<file path="src/rtl/zeck_decode_pkg.sv">
// Shared definitions for the Zeckendorf decoder: FSM state encoding and default sizes.
// The same encoding is used by the other Fibonacci sequence blocks.
package zeck_decode_pkg;

    localparam int unsigned W_DEFAULT = 10;
    localparam int unsigned K_DEFAULT = 15;

    typedef enum logic [1:0] {
        S_Wait = 2'd0,
        S_Init = 2'd1,
        S_Acc  = 2'd2,
        S_Done = 2'd3
    } state_t;

endpackage

</file>
<file path="src/rtl/zeck_decode_fib_gen.sv">
// Consecutive Fibonacci pair register: load seeds (1,2), step advances to the next pair.
// Width is a parameter so the encode side can reuse it.
module zeck_decode_fib_gen #(
    parameter int unsigned IW = 12
) (
    input  logic          Clk,
    input  logic          Rst,
    input  logic          load,
    input  logic          step,
    output logic [IW-1:0] t1,
    output logic [IW-1:0] t2
);

    // NOTE: sequential state uses non-blocking assignments so t2 reads the old t1.
    always_ff @(posedge Clk) begin
        if (Rst) begin
            t1 <= '0;
            t2 <= '0;
        end else if (load) begin
            t1 <= IW'(1);
            t2 <= IW'(2);
        end else if (step) begin
            t1 <= t2;
            t2 <= t1 + t2;
        end
    end

endmodule

</file>
<file path="src/rtl/zeck_decode.sv">
// Iterative Zeckendorf decoder: one code bit per cycle, weights F(i+2) from a Fibonacci pair.
// Flags adjacent set bits (invalid code) and sums that do not fit in W bits.
module zeck_decode
    import zeck_decode_pkg::*;
#(
    parameter int unsigned W = W_DEFAULT,
    parameter int unsigned K = K_DEFAULT
) (
    input  logic         Clk,
    input  logic         Rst,
    input  logic         Start,
    input  logic [K-1:0] Code,
    output logic [W-1:0] Result,
    output logic         Done,
    output logic         Busy,
    output logic         Err,
    output logic         Ovf
);

    localparam int unsigned IW = W + 2;

    state_t          state, state_nx;
    logic [K-1:0]    shreg, shreg_nx;
    logic [IW-1:0]   sum, sum_nx;
    logic            errf, errf_nx;
    logic            finish;
    logic [IW-1:0]   fib_t1;
    logic [IW-1:0]   fib_t2_unused;

    zeck_decode_fib_gen #(.IW(IW)) u_fib (
        .Clk  (Clk),
        .Rst  (Rst),
        .load (state == S_Init),
        .step (state == S_Acc),
        .t1   (fib_t1),
        .t2   (fib_t2_unused)
    );

    // NOTE: every always_comb output gets a default first so no latch is inferred.
    always_comb begin
        state_nx = state;
        shreg_nx = shreg;
        sum_nx   = sum;
        errf_nx  = errf;
        case (state)
            S_Wait: begin
                if (Start) begin
                    state_nx = S_Init;
                    shreg_nx = Code;
                end
            end
            S_Init: begin
                sum_nx   = '0;
                errf_nx  = 1'b0;
                state_nx = S_Acc;
            end
            S_Acc: begin
                if (shreg[0])
                    sum_nx = sum + fib_t1;
                if (shreg[0] && shreg[1])
                    errf_nx = 1'b1;
                shreg_nx = shreg >> 1;
                if (shreg_nx == '0)
                    state_nx = S_Done;
            end
            S_Done:  state_nx = S_Wait;
            default: state_nx = S_Wait;
        endcase
    end

    // Outputs are loaded on the edge entering S_Done so Done is high during S_Done itself.
    assign finish = (state == S_Acc) && (state_nx == S_Done);
    assign Busy   = (state != S_Wait);

    always_ff @(posedge Clk) begin
        if (Rst) begin
            state  <= S_Wait;
            Result <= '0;
            Done   <= 1'b0;
            Err    <= 1'b0;
            Ovf    <= 1'b0;
        end else begin
            state <= state_nx;
            Done  <= finish;
            if (finish) begin
                Result <= sum_nx[W-1:0];
                Ovf    <= |sum_nx[IW-1:W];
                Err    <= errf_nx;
            end
        end
    end

    // NOTE: datapath registers need no reset; S_Wait/S_Init initialise them before use.
    always_ff @(posedge Clk) begin
        shreg <= shreg_nx;
        sum   <= sum_nx;
        errf  <= errf_nx;
    end

endmodule

</file>
<file path="config.mk">
export PLATFORM = asap7
export DESIGN_NAME = zeck_decode
export DESIGN_NICKNAME = d
export VERILOG_FILES = /design/src/rtl/zeck_decode_pkg.sv /design/src/rtl/zeck_decode_fib_gen.sv /design/src/rtl/zeck_decode.sv
export SDC_FILE = /design/constraint.sdc
export NUM_CORES = 1
export LEC_CHECK = 0
export CAP_MARGIN = 15
export CORE_UTILIZATION = 30
export CORNER = TC
export DETAILED_ROUTE_END_ITERATION = 10
export DONT_BUFFER_PORTS = 1
export GPL_ROUTABILITY_DRIVEN = 0
export HOLD_SLACK_MARGIN = 12.0
export PLACE_DENSITY_LB_ADDON = 0.05
export SLEW_MARGIN = 20
export SYNTH_ARGS = -nofsm -noshare
export SYNTH_HDL_FRONTEND = slang
export SYNTH_SLANG_ARGS = --single-unit
</file>
<file path="constraint.sdc">
# times in ps, capacitances in fF
create_clock -name Clk -period 1002 [get_ports Clk]
set_input_delay 100.2 -clock Clk [delete_from_list [all_inputs] [get_ports Clk]]
set_output_delay 100.2 -clock Clk [all_outputs]
set_load 2 [all_outputs]
</file>
# After elaboration in Yosys (flattened, before gate mapping)

Index checks and enable logic that the tools add are counted.

Flip-flop bits (word level): 67
Input port bits: 18
Output and inout port bits: 14
Word-level logic and storage cells: 42

Add/subtract/negate cells: 2
Equal/unequal tests: 5
Multiplexer cells: 13
Reduce and logical (&&, ||, !) cells: 10

Operators by type and width:

| cell                                                                  | count |
|---|---|
| 15-bit case mux with 2 select lines                                   | 1 |
| 12-bit adder                                                          | 2 |
| 12-bit case mux with 2 select lines                                   | 1 |
| 15-bit logical NOT                                                    | 1 |
| 15-bit two-way mux                                                    | 1 |
| 12-bit two-way mux                                                    | 1 |
| 2-bit two-way mux                                                     | 4 |
| 2-bit case mux with 4 select lines                                    | 1 |
| 2-bit equality test, second input constant                            | 3 |
| 2-bit nonzero test                                                    | 3 |
| 2-bit OR reduction                                                    | 2 |
| 1-bit two-way mux                                                     | 3 |
| 2-bit by 1-bit equality test with 1-bit output, second input constant | 1 |
| 1-bit logical AND                                                     | 2 |
| 2-bit logical NOT                                                     | 1 |
| 2-bit != test, second input constant                                  | 1 |
| 1-bit case mux with 2 select lines                                    | 1 |
| 2-bit AND reduction                                                   | 1 |

# Logic depth before layout (Yosys ltp)

Gate-level depths: netlist (run 1).

Depth in word-level cells: 5
Mapped depth: 17
Depth with buffers taken out: 16

# Cells and area by module

A second synthesis (run 1) with hierarchy kept.

Cell total of the unflattened synthesis: 523
Area total of the unflattened synthesis: 66.543 um^2

Modules (own cells, without submodules):

| module              | instances | cells each | area each (um^2) |
|---|---|---|---|
| zeck_decode         | 1         | 315        | 39.818 |
| zeck_decode_fib_gen | 1         | 208        | 26.725 |

# Worst setup path before layout (run 1)

No wires, ideal clock.

Kind: register to register
Start: register u_fib.t1[0]
End: register u_fib.t2[10]
Arrival time: 464.2 ps
Path slack: 517.5 ps
Cell stages (with the launch flop): 18
Buffers on the path: 1
Period minus slack after synthesis: 484.5 ps
Cells stage by stage: DFFHQNx1 > BUFx6f > OR2x2 > FAx1 > INVx1 > MAJx2 > MAJx2 > INVx1 > FAx1 > INVx1 > FAx1 > MAJx2 > OA21x2 > MAJx2 > MAJx2 > XNOR2x2 > OR3x1 > AND3x1

Word-level cells in the longest chain between the ends: 1

RTL lines:

| element                | line                      | RTL |
|---|---|---|
| start, declared        | zeck_decode_fib_gen.sv:10 | `output logic [IW-1:0] t1,` |
| start signal, assigned | zeck_decode_fib_gen.sv:23 | `t1 <= t2;` |
| 12-bit adder           | zeck_decode_fib_gen.sv:24 | `t2 <= t1 + t2;` |
| end signal, assigned   | zeck_decode_fib_gen.sv:24 |  |
| end, declared          | zeck_decode_fib_gen.sv:11 | `output logic [IW-1:0] t2` |

No other way between the ends.
A chain may end at the register's enable or synchronous reset.

# Final worst setup path (run 1)

Start: register state[1]
End: register Ovf

Word-level cells in the longest chain between the ends: 4

RTL lines:

| element                                     | line              | RTL |
|---|---|---|
| start, declared                             | zeck_decode.sv:22 | `state_t state, state_nx;` |
| start signal, assigned                      | zeck_decode.sv:77 | `state <= S_Wait;` |
| start signal, assigned                      | zeck_decode.sv:83 | `state <= state_nx;` |
| 2-bit equality test (tied with other cells) | zeck_decode.sv:45 | `case (state)` |
| 2-bit case mux with 4 select lines          | zeck_decode.sv:45 |  |
| 2-bit equality test                         | zeck_decode.sv:72 | `assign finish = (state == S_Acc) && (state_nx == S_Done);` |
| 1-bit logical AND                           | zeck_decode.sv:72 |  |
| end signal, assigned                        | zeck_decode.sv:87 | `Ovf <= \|sum_nx[IW-1:W];` |
| end, declared                               | zeck_decode.sv:17 | `output logic Ovf` |

Parallel ways exist; a longest one is shown, timed or not.

==> out/qor.json, run 1 <==
{
  "status": {
    "status": "finished, final reports clean"
  },
  "clock_network": {
    "cts.path.max_buffers": 2,
    "post_cts.resized_instances": 0,
    "hold_buffers": 0,
    "cts_tree": "done",
    "cts_buffers": 9,
    "cts.repair_timing.setup_buffer_count": 0,
    "insertion_delay_ps": 64,
    "clock_sink_count": 67,
    "clock_tree.root_cell": "BUFx4_ASAP7_75t_R",
    "htree_num_levels": 3,
    "clk_pin_slew_worst_paths_ps": 24
  },
  "timing": {
    "report.final.hold_viol_count": 0,
    "setup_viol": 0,
    "final.setup_skew_ps": 4.77,
    "rsz0062_at_grt": "false",
    "final.period_utilization_pct": 52.8,
    "slew-limit-headroom_pct": 43.5,
    "fin_worst_hold_slack_ps": 24.5,
    "post-route-min-period_ps": 529,
    "totalNegativeSetupSlack_ps": 0,
    "drv_slew": 0,
    "max_freq_ghz": 1.89,
    "timing_worst_slew_pin_value_ps": 181
  },
  "final_layout": {
    "area_growth_syn_to_layout_pct": 3.14,
    "antenna_cells": 0,
    "mostFrequentLayoutCell": "DFFHQNx1_ASAP7_75t_R",
    "most-common-layout-cells": "DFFHQNx1_ASAP7_75t_R (67), INVx1_ASAP7_75t_R (48), NAND2x1_ASAP7_75t_R (43)",
    "stdcell_count": 539,
    "final_layout_size_suffix_gt1_share_pct": 30.8,
    "seq_area_sq_um": 19.5,
    "final.fill_count": 951,
    "number_of_nets_in_the_layout": 454,
    "multiInputGateArea_sq_um": 34.6
  },
  "worst_setup_path": {
    "critPathKind": "reg2reg",
    "crit_path_max_fanout": 23,
    "critical_path.cell_chain": "INVx1 -> AND2x2 -> AND4x1 -> NAND2x1 -> AO221x1 -> OA211x2",
    "critPathLaunchType": "flip-flop",
    "critical-path-slowest-cell": "INVx1_ASAP7_75t_R",
    "path_delay_family": "simple AND/OR/NAND/NOR gates",
    "worstPathBufferInverterCount": 1,
    "critical_path_arrival_ps": 587,
    "critPathRequiredTime_ps": 1060,
    "worst_setup_path_end_kind": "flip-flop",
    "slowest_delay_ps": 105
  },
  "global_routing": {
    "grt.overflow.total": 0,
    "grt_start_max_net_pins": 53,
    "first_global_vias": 3677,
    "track_usage_pct": 5.77,
    "global_route_wire_length_before_repair_microns": 1900
  },
  "power": {
    "switching_part_of_the_total_pct": 27.6,
    "powerDensity_nw_per_um2": 3330,
    "internal-power_mw": 0.149,
    "comb_power_share_pct": 14.7,
    "clock_power_share_pct": 36.8,
    "netSwitchingPower_mw": 0.0566,
    "peakVddDrop_v": 0.00109,
    "share_of_power_burned_in_registers_pct": 48.5,
    "leak_pwr_nw": 55.2
  },
  "routing": {
    "via_per_inst": 7.05,
    "routed_wirelength_microns": 1210,
    "antenna_left": 0,
    "detailroute.via_count": 3798,
    "detailedRoute.firstPassIterationCount": 4,
    "remaining_drcs": 0,
    "drt-initial-drc-count": 65,
    "detail_route.wl_per_cell_microns": 2.24
  },
  "floorplan": {
    "top_level_ports": 32,
    "effective_utilization_at_floorplan_pct": 30.2,
    "die_area_sq_um": 260,
    "coreArea_sq_um": 198,
    "standard_cell_rows": 52,
    "floorplan.die.height_microns": 16.1,
    "dieWidth_microns": 16.1
  },
  "synthesis": {
    "synth.top_cells.by_area": "DFFHQNx1_ASAP7_75t_R (33%), OA211x2_ASAP7_75t_R (8.2%), NAND2x1_ASAP7_75t_R (6.3%)",
    "gate_count_after_technology_mapping": 462,
    "ys_seq_area_share_pct": 32.7,
    "yosys_register_bits": 67,
    "post-synth-top-area-fraction_pct": 32.7,
    "synth.cell_area_sq_um": 59.8,
    "ys_warn_count": 1,
    "synth_area_per_cell_sq_um": 0.130,
    "post_synth_net_total": 485,
    "synthDistinctLibCells": 38,
    "netlist.top_cell.by_area": "DFFHQNx1_ASAP7_75t_R"
  },
  "place": {
    "buffers_on_ports": 0,
    "place_hpwl_microns": 859,
    "placed_cell_count": 524
  },
  "min_path": {
    "min_path_type": "in2reg"
  },
  "run": {
    "max_capacitance_violation_count": 0
  }
}
==> worst paths after layout <==
check,start,end,slack [ps],cells past startpoint
hold reg to reg,errf,errf,54,1
setup / recovery,state[1],Ovf,473,6
setup reg to reg,state[1],Ovf,473,6
hold / removal,Rst,state[0],24,1
==> synth_stat cells, drive strengths merged <==
library cell,instances
AOI221,2
BUF,43
MAJ,10
AO221,5
OR5,1
OAI22,6
XOR2,9
AO32,4
OR4,4
AO211,2
AOI211,1
NAND2,43
OA31,4
XNOR2,16
NOR3,1
AOI21,16
DFFHQN,67
OR2,7
OA21,11
AND3,14
OAI21,16
FA,5
AND4,4
AO22,6
NOR2,11
AO222,1
OR3,14
INV,48
AND2,14
AND5,1
OA22,5
AO21,29
OA211,42
==> layer usage <==
layer / global-route usage [%] / vias to the layer above / routed length [microns]
M7: 0 / - / 0
M6: 0 / 0 / 0
M5: 1.20 / 0 / 25
M4: 2.28 / 27 / 61
M3: 11.8 / 104 / 616
M2: 12.7 / 2148 / 507
M1: - / 1519 / -
==> registers in the layout (all words and copies together), names as in the netlist <==
name and cells:
Done 1, Err 1, Ovf 1, Result 10
errf 1, shreg 15, state 2, sum 12
u_fib.t1 12, u_fib.t2 12
==> power groups by stage <==
stage               Combinational, mW  Clock, mW  Sequential [mW]
finish                         0.0303     0.0756           0.0996
global route                   0.0322     0.0794            0.100
global placement               0.0304          0            0.103
floorplan                      0.0346          0           0.0972
detailed placement             0.0304          0            0.103
CTS                            0.0305     0.0769           0.0999
==> layout make-up <==
class / count / share of cell area (%)
clock inverters: 1 / 0.118
multi-input cells: 304 / 56.1
repair buffers: 1 / 0.142
clock buffers: 14 / 3.69
inverters: 48 / 3.40
flip-flops and latches: 67 / 31.7
well taps: 104 / 4.91
==> per-stage QoR <==
stage,util (%),cell area [sq um],total power [mW],worst slack (ps)
6_report,31.2,61.7,0.205,473
2_1_floorplan,-,59.8,0.132,517
5_1_grt,31.2,61.7,0.212,448
3_3_place_gp,30.0,59.4,0.134,487
4_1_cts,31.2,61.7,0.207,470
3_5_place_dp,30.0,59.4,0.134,474
==> kinds of logic (layout without fill, tap and decap cells) <==
logic type / count (synthesis) / after routing / share of synthesized area, %
adder cells (fa/ha/maj): 15 / 15 / 3.90
AO/OA/AOI/OAI: 150 / 150 / 30.0
AND/OR/NAND/NOR: 114 / 114 / 17.1
flip-flops: 67 / 67 / 32.7
XOR/XNOR: 25 / 25 / 6.80
buffers and inverters: 91 / 64 / 9.50
No activity file was read; power rests on OpenSTA's default activity.
==> run 2, diff against run 1 <==
==> constraint.sdc (replaced) <==
# times in ps, capacitances in fF
create_clock -name Clk -period 476 [get_ports Clk]
set_input_delay 47.6 -clock Clk [delete_from_list [all_inputs] [get_ports Clk]]
set_output_delay 47.6 -clock Clk [all_outputs]
set_load 2 [all_outputs]
==> out/qor.json, run 2 (synthesis gave the netlist of run 1 again) <==
{
  "final_layout": {
    "antenna_cells": 0,
    "largest_register_ff_count": 15,
    "final_design_area_no_fill_sq_um": 63.7,
    "most-common-layout-cells": "DFFHQNx1_ASAP7_75t_R (67), INVx1_ASAP7_75t_R (47), NAND2x1_ASAP7_75t_R (43)",
    "stdcell_count": 573,
    "area_growth_syn_to_layout_pct": 6.51,
    "final_layout_size_suffix_gt1_share_pct": 36.0,
    "mostFrequentLayoutCell": "DFFHQNx1_ASAP7_75t_R",
    "largest_register": "shreg",
    "number_of_nets_in_the_layout": 487
  },
  "worst_setup_path": {
    "critPathRequiredTime_ps": 527,
    "worst_path_most_repeated_cell": "MAJx2_ASAP7_75t_R",
    "critical-path-slowest-cell": "DFFHQNx1_ASAP7_75t_R",
    "critPathKind": "reg2reg",
    "worstPathBufferInverterCount": 3,
    "critical_path.cell_chain": "OR2x2 -> FAx1 -> INVx1 -> MAJx2 -> MAJx2 -> INVx2 -> FAx1 -> INVx1 -> FAx1 -> MAJx2 -> OA21x2 -> MAJx2 -> MAJx2 -> XNOR2x2 -> OR3x1 -> AND3x1",
    "crit_path_max_fanout": 2,
    "critical_path_arrival_ps": 517,
    "worst_setup_path_end_kind": "flip-flop",
    "slowest_delay_ps": 56,
    "critPathLaunchType": "flip-flop",
    "ff2ff_path_depth": 16,
    "path_delay_family": "adder cells",
    "worstSetupPathDepth": 16
  },
  "status": {
    "status": "finished, final reports clean"
  },
  "min_path": {
    "worst_hold_path.num_cells": 3,
    "min_path_type": "in2reg"
  },
  "routing": {
    "via_per_inst": 6.82,
    "drt-initial-drc-count": 84,
    "detailroute.via_count": 3906,
    "remaining_drcs": 0,
    "antenna_left": 0,
    "detail_route.wl_per_cell_microns": 2.12,
    "routed_wirelength_microns": 1220,
    "detailedRoute.firstPassIterationCount": 4
  },
  "timing": {
    "timing_worst_slew_pin_value_ps": 148,
    "drv_slew": 0,
    "rsz0062_at_grt": "true",
    "final.period_utilization_pct": 98.0,
    "post-route-min-period_ps": 466,
    "report.final.hold_viol_count": 0,
    "setup_viol": 0,
    "slew-limit-headroom_pct": 53.8,
    "final.setup_skew_ps": 4.23,
    "max_freq_ghz": 2.14
  },
  "power": {
    "switching_part_of_the_total_pct": 31.2,
    "share_of_power_burned_in_registers_pct": 51.1,
    "clock_power_share_pct": 29.6,
    "leak_pwr_nw": 57.9,
    "peakVddDrop_v": 0.00172,
    "netSwitchingPower_mw": 0.124,
    "powerDensity_nw_per_um2": 6250,
    "comb_power_share_pct": 19.2,
    "internal-power_mw": 0.274,
    "design_power_total_mw": 0.398
  },
  "global_routing": {
    "grt.overflow.total": 0,
    "grt_start_max_net_pins": 50,
    "first_global_vias": 3821,
    "track_usage_pct": 5.88,
    "global_route_wire_length_before_repair_microns": 1950
  },
  "clock_network": {
    "clock_sink_count": 67,
    "insertion_delay_ps": 64,
    "htree_num_levels": 3,
    "clock_tree.root_cell": "BUFx4_ASAP7_75t_R",
    "cts.path.max_buffers": 2,
    "cts_buffers": 9,
    "cts_tree": "done",
    "clk_pin_slew_worst_paths_ps": 25
  },
  "place": {
    "postPlaceCellArea_sq_um": 60.6,
    "placed_cell_count": 537,
    "buffers_on_ports": 0,
    "place_hpwl_microns": 876
  },
  "floorplan": {
    "floorplan.die.height_microns": 16.1,
    "top_level_ports": 32,
    "coreArea_sq_um": 198,
    "die_area_sq_um": 260,
    "standard_cell_rows": 52,
    "dieWidth_microns": 16.1,
    "effective_utilization_at_floorplan_pct": 30.2
  },
  "run": {
    "max_capacitance_violation_count": 0
  }
}
## run 2: cell count changes in the layout (fill, tap and decap cells not counted), sizes merged
| cell | previous run | this run |
|---|---|---|
| BUF | 15 | 45 |
| INV | 49 | 53 |
## run 2: layer usage
metal / up-vias / routed length [microns] / track usage, %
M7: - / 0 / 0
M6: 0 / 0 / 0
M5: 2 / 25 / 1.18
M4: 24 / 51 / 2.15
M3: 94 / 612 / 11.9
M2: 2199 / 526 / 13.3
M1: 1587 / - / -
## run 2: power groups by stage
stage / combinational [mW] / clock [mW] / sequential [mW]
final: 0.0766 / 0.118 / 0.204
after global routing: 0.0811 / 0.127 / 0.205
after CTS: 0.0768 / 0.122 / 0.204
after floorplan: 0.0729 / 0 / 0.205
after detailed placement: 0.0732 / 0 / 0.211
after global placement: 0.0731 / 0 / 0.211
## run 2: timing repair
action | in CTS | in global routing
hold buffers | 18 | 0
setup buffers | 0 | 2
setup endpoints to repair | 0 | 1
resized for setup | 0 | 1
endpoints found under the hold margin | 18 | 0
## run 2: final timing paths
kind | start | end | slack (ps)
setup / recovery | u_fib.t1[0] | u_fib.t2[10] | 10
hold / removal | Start | shreg[0] | 18
hold reg to reg | errf | errf | 54
setup reg to reg | u_fib.t1[0] | u_fib.t2[10] | 10
## run 2: cell type report
type / instances / area, sq um
clock buffer: 11 / 1.24
fill: 949 / 134
timing repair buffer: 34 / 2.77
sequential: 67 / 19.5
clock inverter: 5 / 0.423
tap: 104 / 3.03
inverter: 48 / 2.11
multi-input combinational: 304 / 34.6
## run 2: worst min-delay path, cell delays in order
cell	delay, ps
NOR2x1_ASAP7_75t_R	6
OA21x2_ASAP7_75t_R	22
AO221x1_ASAP7_75t_R	21
## run 2: stage by stage
step	setup WS (ps)	hold slack (ps)	utilization (%)	setup TNS (ps)
finish	9.68	17.5	32.2	0
floorplan	-8.54	51.8	-	-8.54
global route	-2.10	12.8	32.2	-2.10
global placement	9.78	43.5	30.6	0
detailed placement	5.22	43.7	30.6	0
CTS	3.58	13.3	32.1	0
==> run 3, diff against run 2 <==
--- a/config.mk
+++ b/config.mk
@@ -12,7 +12,7 @@
 export DONT_BUFFER_PORTS = 1
 export GPL_ROUTABILITY_DRIVEN = 0
 export HOLD_SLACK_MARGIN = 12.0
-export PLACE_DENSITY_LB_ADDON = 0.05
+export PLACE_DENSITY_LB_ADDON = 0.2
 export SLEW_MARGIN = 20
 export SYNTH_ARGS = -nofsm -noshare
 export SYNTH_HDL_FRONTEND = slang
==> out/qor.json, run 3 (synthesis gave the netlist of run 1 again) <==
{
  "status": {
    "status": "finished, final reports clean"
  },
  "final_layout": {
    "area_growth_syn_to_layout_pct": 8.09,
    "number_of_nets_in_the_layout": 487,
    "antenna_cells": 0,
    "largest_register_ff_count": 15,
    "mostFrequentLayoutCell": "DFFHQNx1_ASAP7_75t_R",
    "largest_register": "shreg",
    "final.fill_count": 937,
    "final_layout_size_suffix_gt1_share_pct": 36.0,
    "final_design_area_no_fill_sq_um": 64.7,
    "most-common-layout-cells": "DFFHQNx1_ASAP7_75t_R (67), INVx1_ASAP7_75t_R (47), NAND2x1_ASAP7_75t_R (43)"
  },
  "routing": {
    "m4WireLength_microns": 67,
    "drt-initial-drc-count": 95,
    "routed_wirelength_microns": 1130,
    "remaining_drcs": 0,
    "antenna_left": 0,
    "wl_m3_microns": 562,
    "detailedRoute.firstPassIterationCount": 4,
    "detailroute.via_count": 3974,
    "via_per_inst": 6.94,
    "detail_route.wl_per_cell_microns": 1.97,
    "route.layer.m2.wl_microns": 482
  },
  "timing": {
    "final.setup_skew_ps": 4.79,
    "post-route-min-period_ps": 475,
    "setup_viol": 0,
    "rsz0062_at_grt": "true",
    "drv_slew": 0,
    "fin_ws_ps": 0.611,
    "report.final.hold_viol_count": 0,
    "max_freq_ghz": 2.10,
    "final.period_utilization_pct": 99.9,
    "timing_worst_slew_pin_value_ps": 148,
    "slew-limit-headroom_pct": 53.8
  },
  "power": {
    "powerDensity_nw_per_um2": 6980,
    "leak_pwr_nw": 59.6,
    "peakVddDrop_v": 0.00139,
    "design_power_total_mw": 0.451
  },
  "clock_network": {
    "clk_pin_slew_worst_paths_ps": 27,
    "cts_buffers": 9,
    "cts.path.max_buffers": 2,
    "clock_tree.root_cell": "BUFx4_ASAP7_75t_R",
    "htree_num_levels": 3,
    "cts_tree": "done",
    "clock_sink_count": 67,
    "insertion_delay_ps": 66
  },
  "worst_setup_path": {
    "critPathLaunchType": "flip-flop",
    "critPathRequiredTime_ps": 529,
    "critical_path_arrival_ps": 528,
    "crit_path_max_fanout": 2,
    "worst_setup_path_end_kind": "flip-flop",
    "critPathKind": "reg2reg"
  },
  "global_routing": {
    "grt_start_max_net_pins": 50,
    "grt.overflow.total": 0,
    "track_usage_pct": 5.36,
    "global_route_wire_length_before_repair_microns": 1800,
    "first_global_vias": 3676
  },
  "floorplan": {
    "die_area_sq_um": 260,
    "effective_utilization_at_floorplan_pct": 30.2,
    "coreArea_sq_um": 198,
    "standard_cell_rows": 52,
    "dieWidth_microns": 16.1,
    "floorplan.die.height_microns": 16.1,
    "top_level_ports": 32
  },
  "place": {
    "dpl_worst_slack_ps": 4.43,
    "place_hpwl_microns": 809,
    "postPlaceCellArea_sq_um": 60.5,
    "buffers_on_ports": 0
  },
  "run": {
    "max_capacitance_violation_count": 0
  },
  "min_path": {
    "min_path_type": "in2reg"
  }
}
## run 3: cell count changes in the layout (fill, tap and decap cells not counted)
cell	before	now
INVx3_ASAP7_75t_R	3	2
BUFx4f_ASAP7_75t_R	1	0
INVx6_ASAP7_75t_R	0	2
BUFx24_ASAP7_75t_R	0	3
INVx5_ASAP7_75t_R	2	0
BUFx10_ASAP7_75t_R	1	0
## run 3: layer usage
metal  share of wire [%]  vias to the layer above  track usage (%)
M1                     -                     1587                -
M4                   5.9                       22             2.57
M7                     0                        -                0
M2                    43                     2248             11.8
M3                    50                      117             10.8
M5                   1.5                        0            0.872
M6                     0                        0                0
## run 3: report_power, final
group / internal, mW / leakage, nW / switching [mW]
Sequential: 0.187 / 14.9 / 0.0166
Clock: 0.101 / 3.68 / 0.0711
Combinational: 0.0353 / 41.1 / 0.0407
## run 3: path summary, 6_finish.rpt
| check | startpoint | slack [ps] | to | cells after the start |
|---|---|---|---|---|
| worst max-delay path | u_fib.t2[0] | 0.6 | u_fib.t2[10] | 16 |
| worst min-delay path | Start | 16 | shreg[0] | 3 |
| worst max register to register | u_fib.t2[0] | 0.6 | u_fib.t2[10] | 16 |
| worst min register to register | errf | 54 | errf | 1 |
## run 3: worst max-delay path: stages (launching register included)
cell                  delay [ps]
DFFHQNx1_ASAP7_75t_R          57
OR2x2_ASAP7_75t_R             29
FAx1_ASAP7_75t_R              28
INVx1_ASAP7_75t_R             16
MAJx2_ASAP7_75t_R             30
MAJx2_ASAP7_75t_R             29
INVx2_ASAP7_75t_R             10
FAx1_ASAP7_75t_R              21
INVx1_ASAP7_75t_R             21
FAx1_ASAP7_75t_R              27
MAJx2_ASAP7_75t_R             40
OA21x2_ASAP7_75t_R            26
MAJx2_ASAP7_75t_R             28
MAJx2_ASAP7_75t_R             28
XNOR2x2_ASAP7_75t_R           31
OR3x1_ASAP7_75t_R             18
AND3x1_ASAP7_75t_R            24
## run 3: metrics by stage
step	util, %	cells	TNS (ps)	hold slack, ps
floorplan	-	462	-8.54	51.8
global placement	30.6	536	0	44.6
detailed placement	30.6	536	0	44.5
CTS	32.5	570	0	13.3
global route	32.7	573	-17.0	12.7
finish	32.7	573	0	15.7
## run 3: cell type report
type,instances,area (sq um),share of cell area (%)
clock buffers,12,2.23,3.45
flip-flops and latches,67,19.5,30.2
inverters,48,2.11,3.27
repair buffers,34,2.77,4.28
multi-input cells,304,34.6,53.5
clock inverters,4,0.379,0.586
well taps,104,3.03,4.69
## run 3: what timing repair did
item	4_1_cts	5_1_grt
hold endpoints to repair	18	0
endpoints found under the setup margin	0	1
gates resized for setup	0	1
hold buffers	18	0
setup buffers	0	3
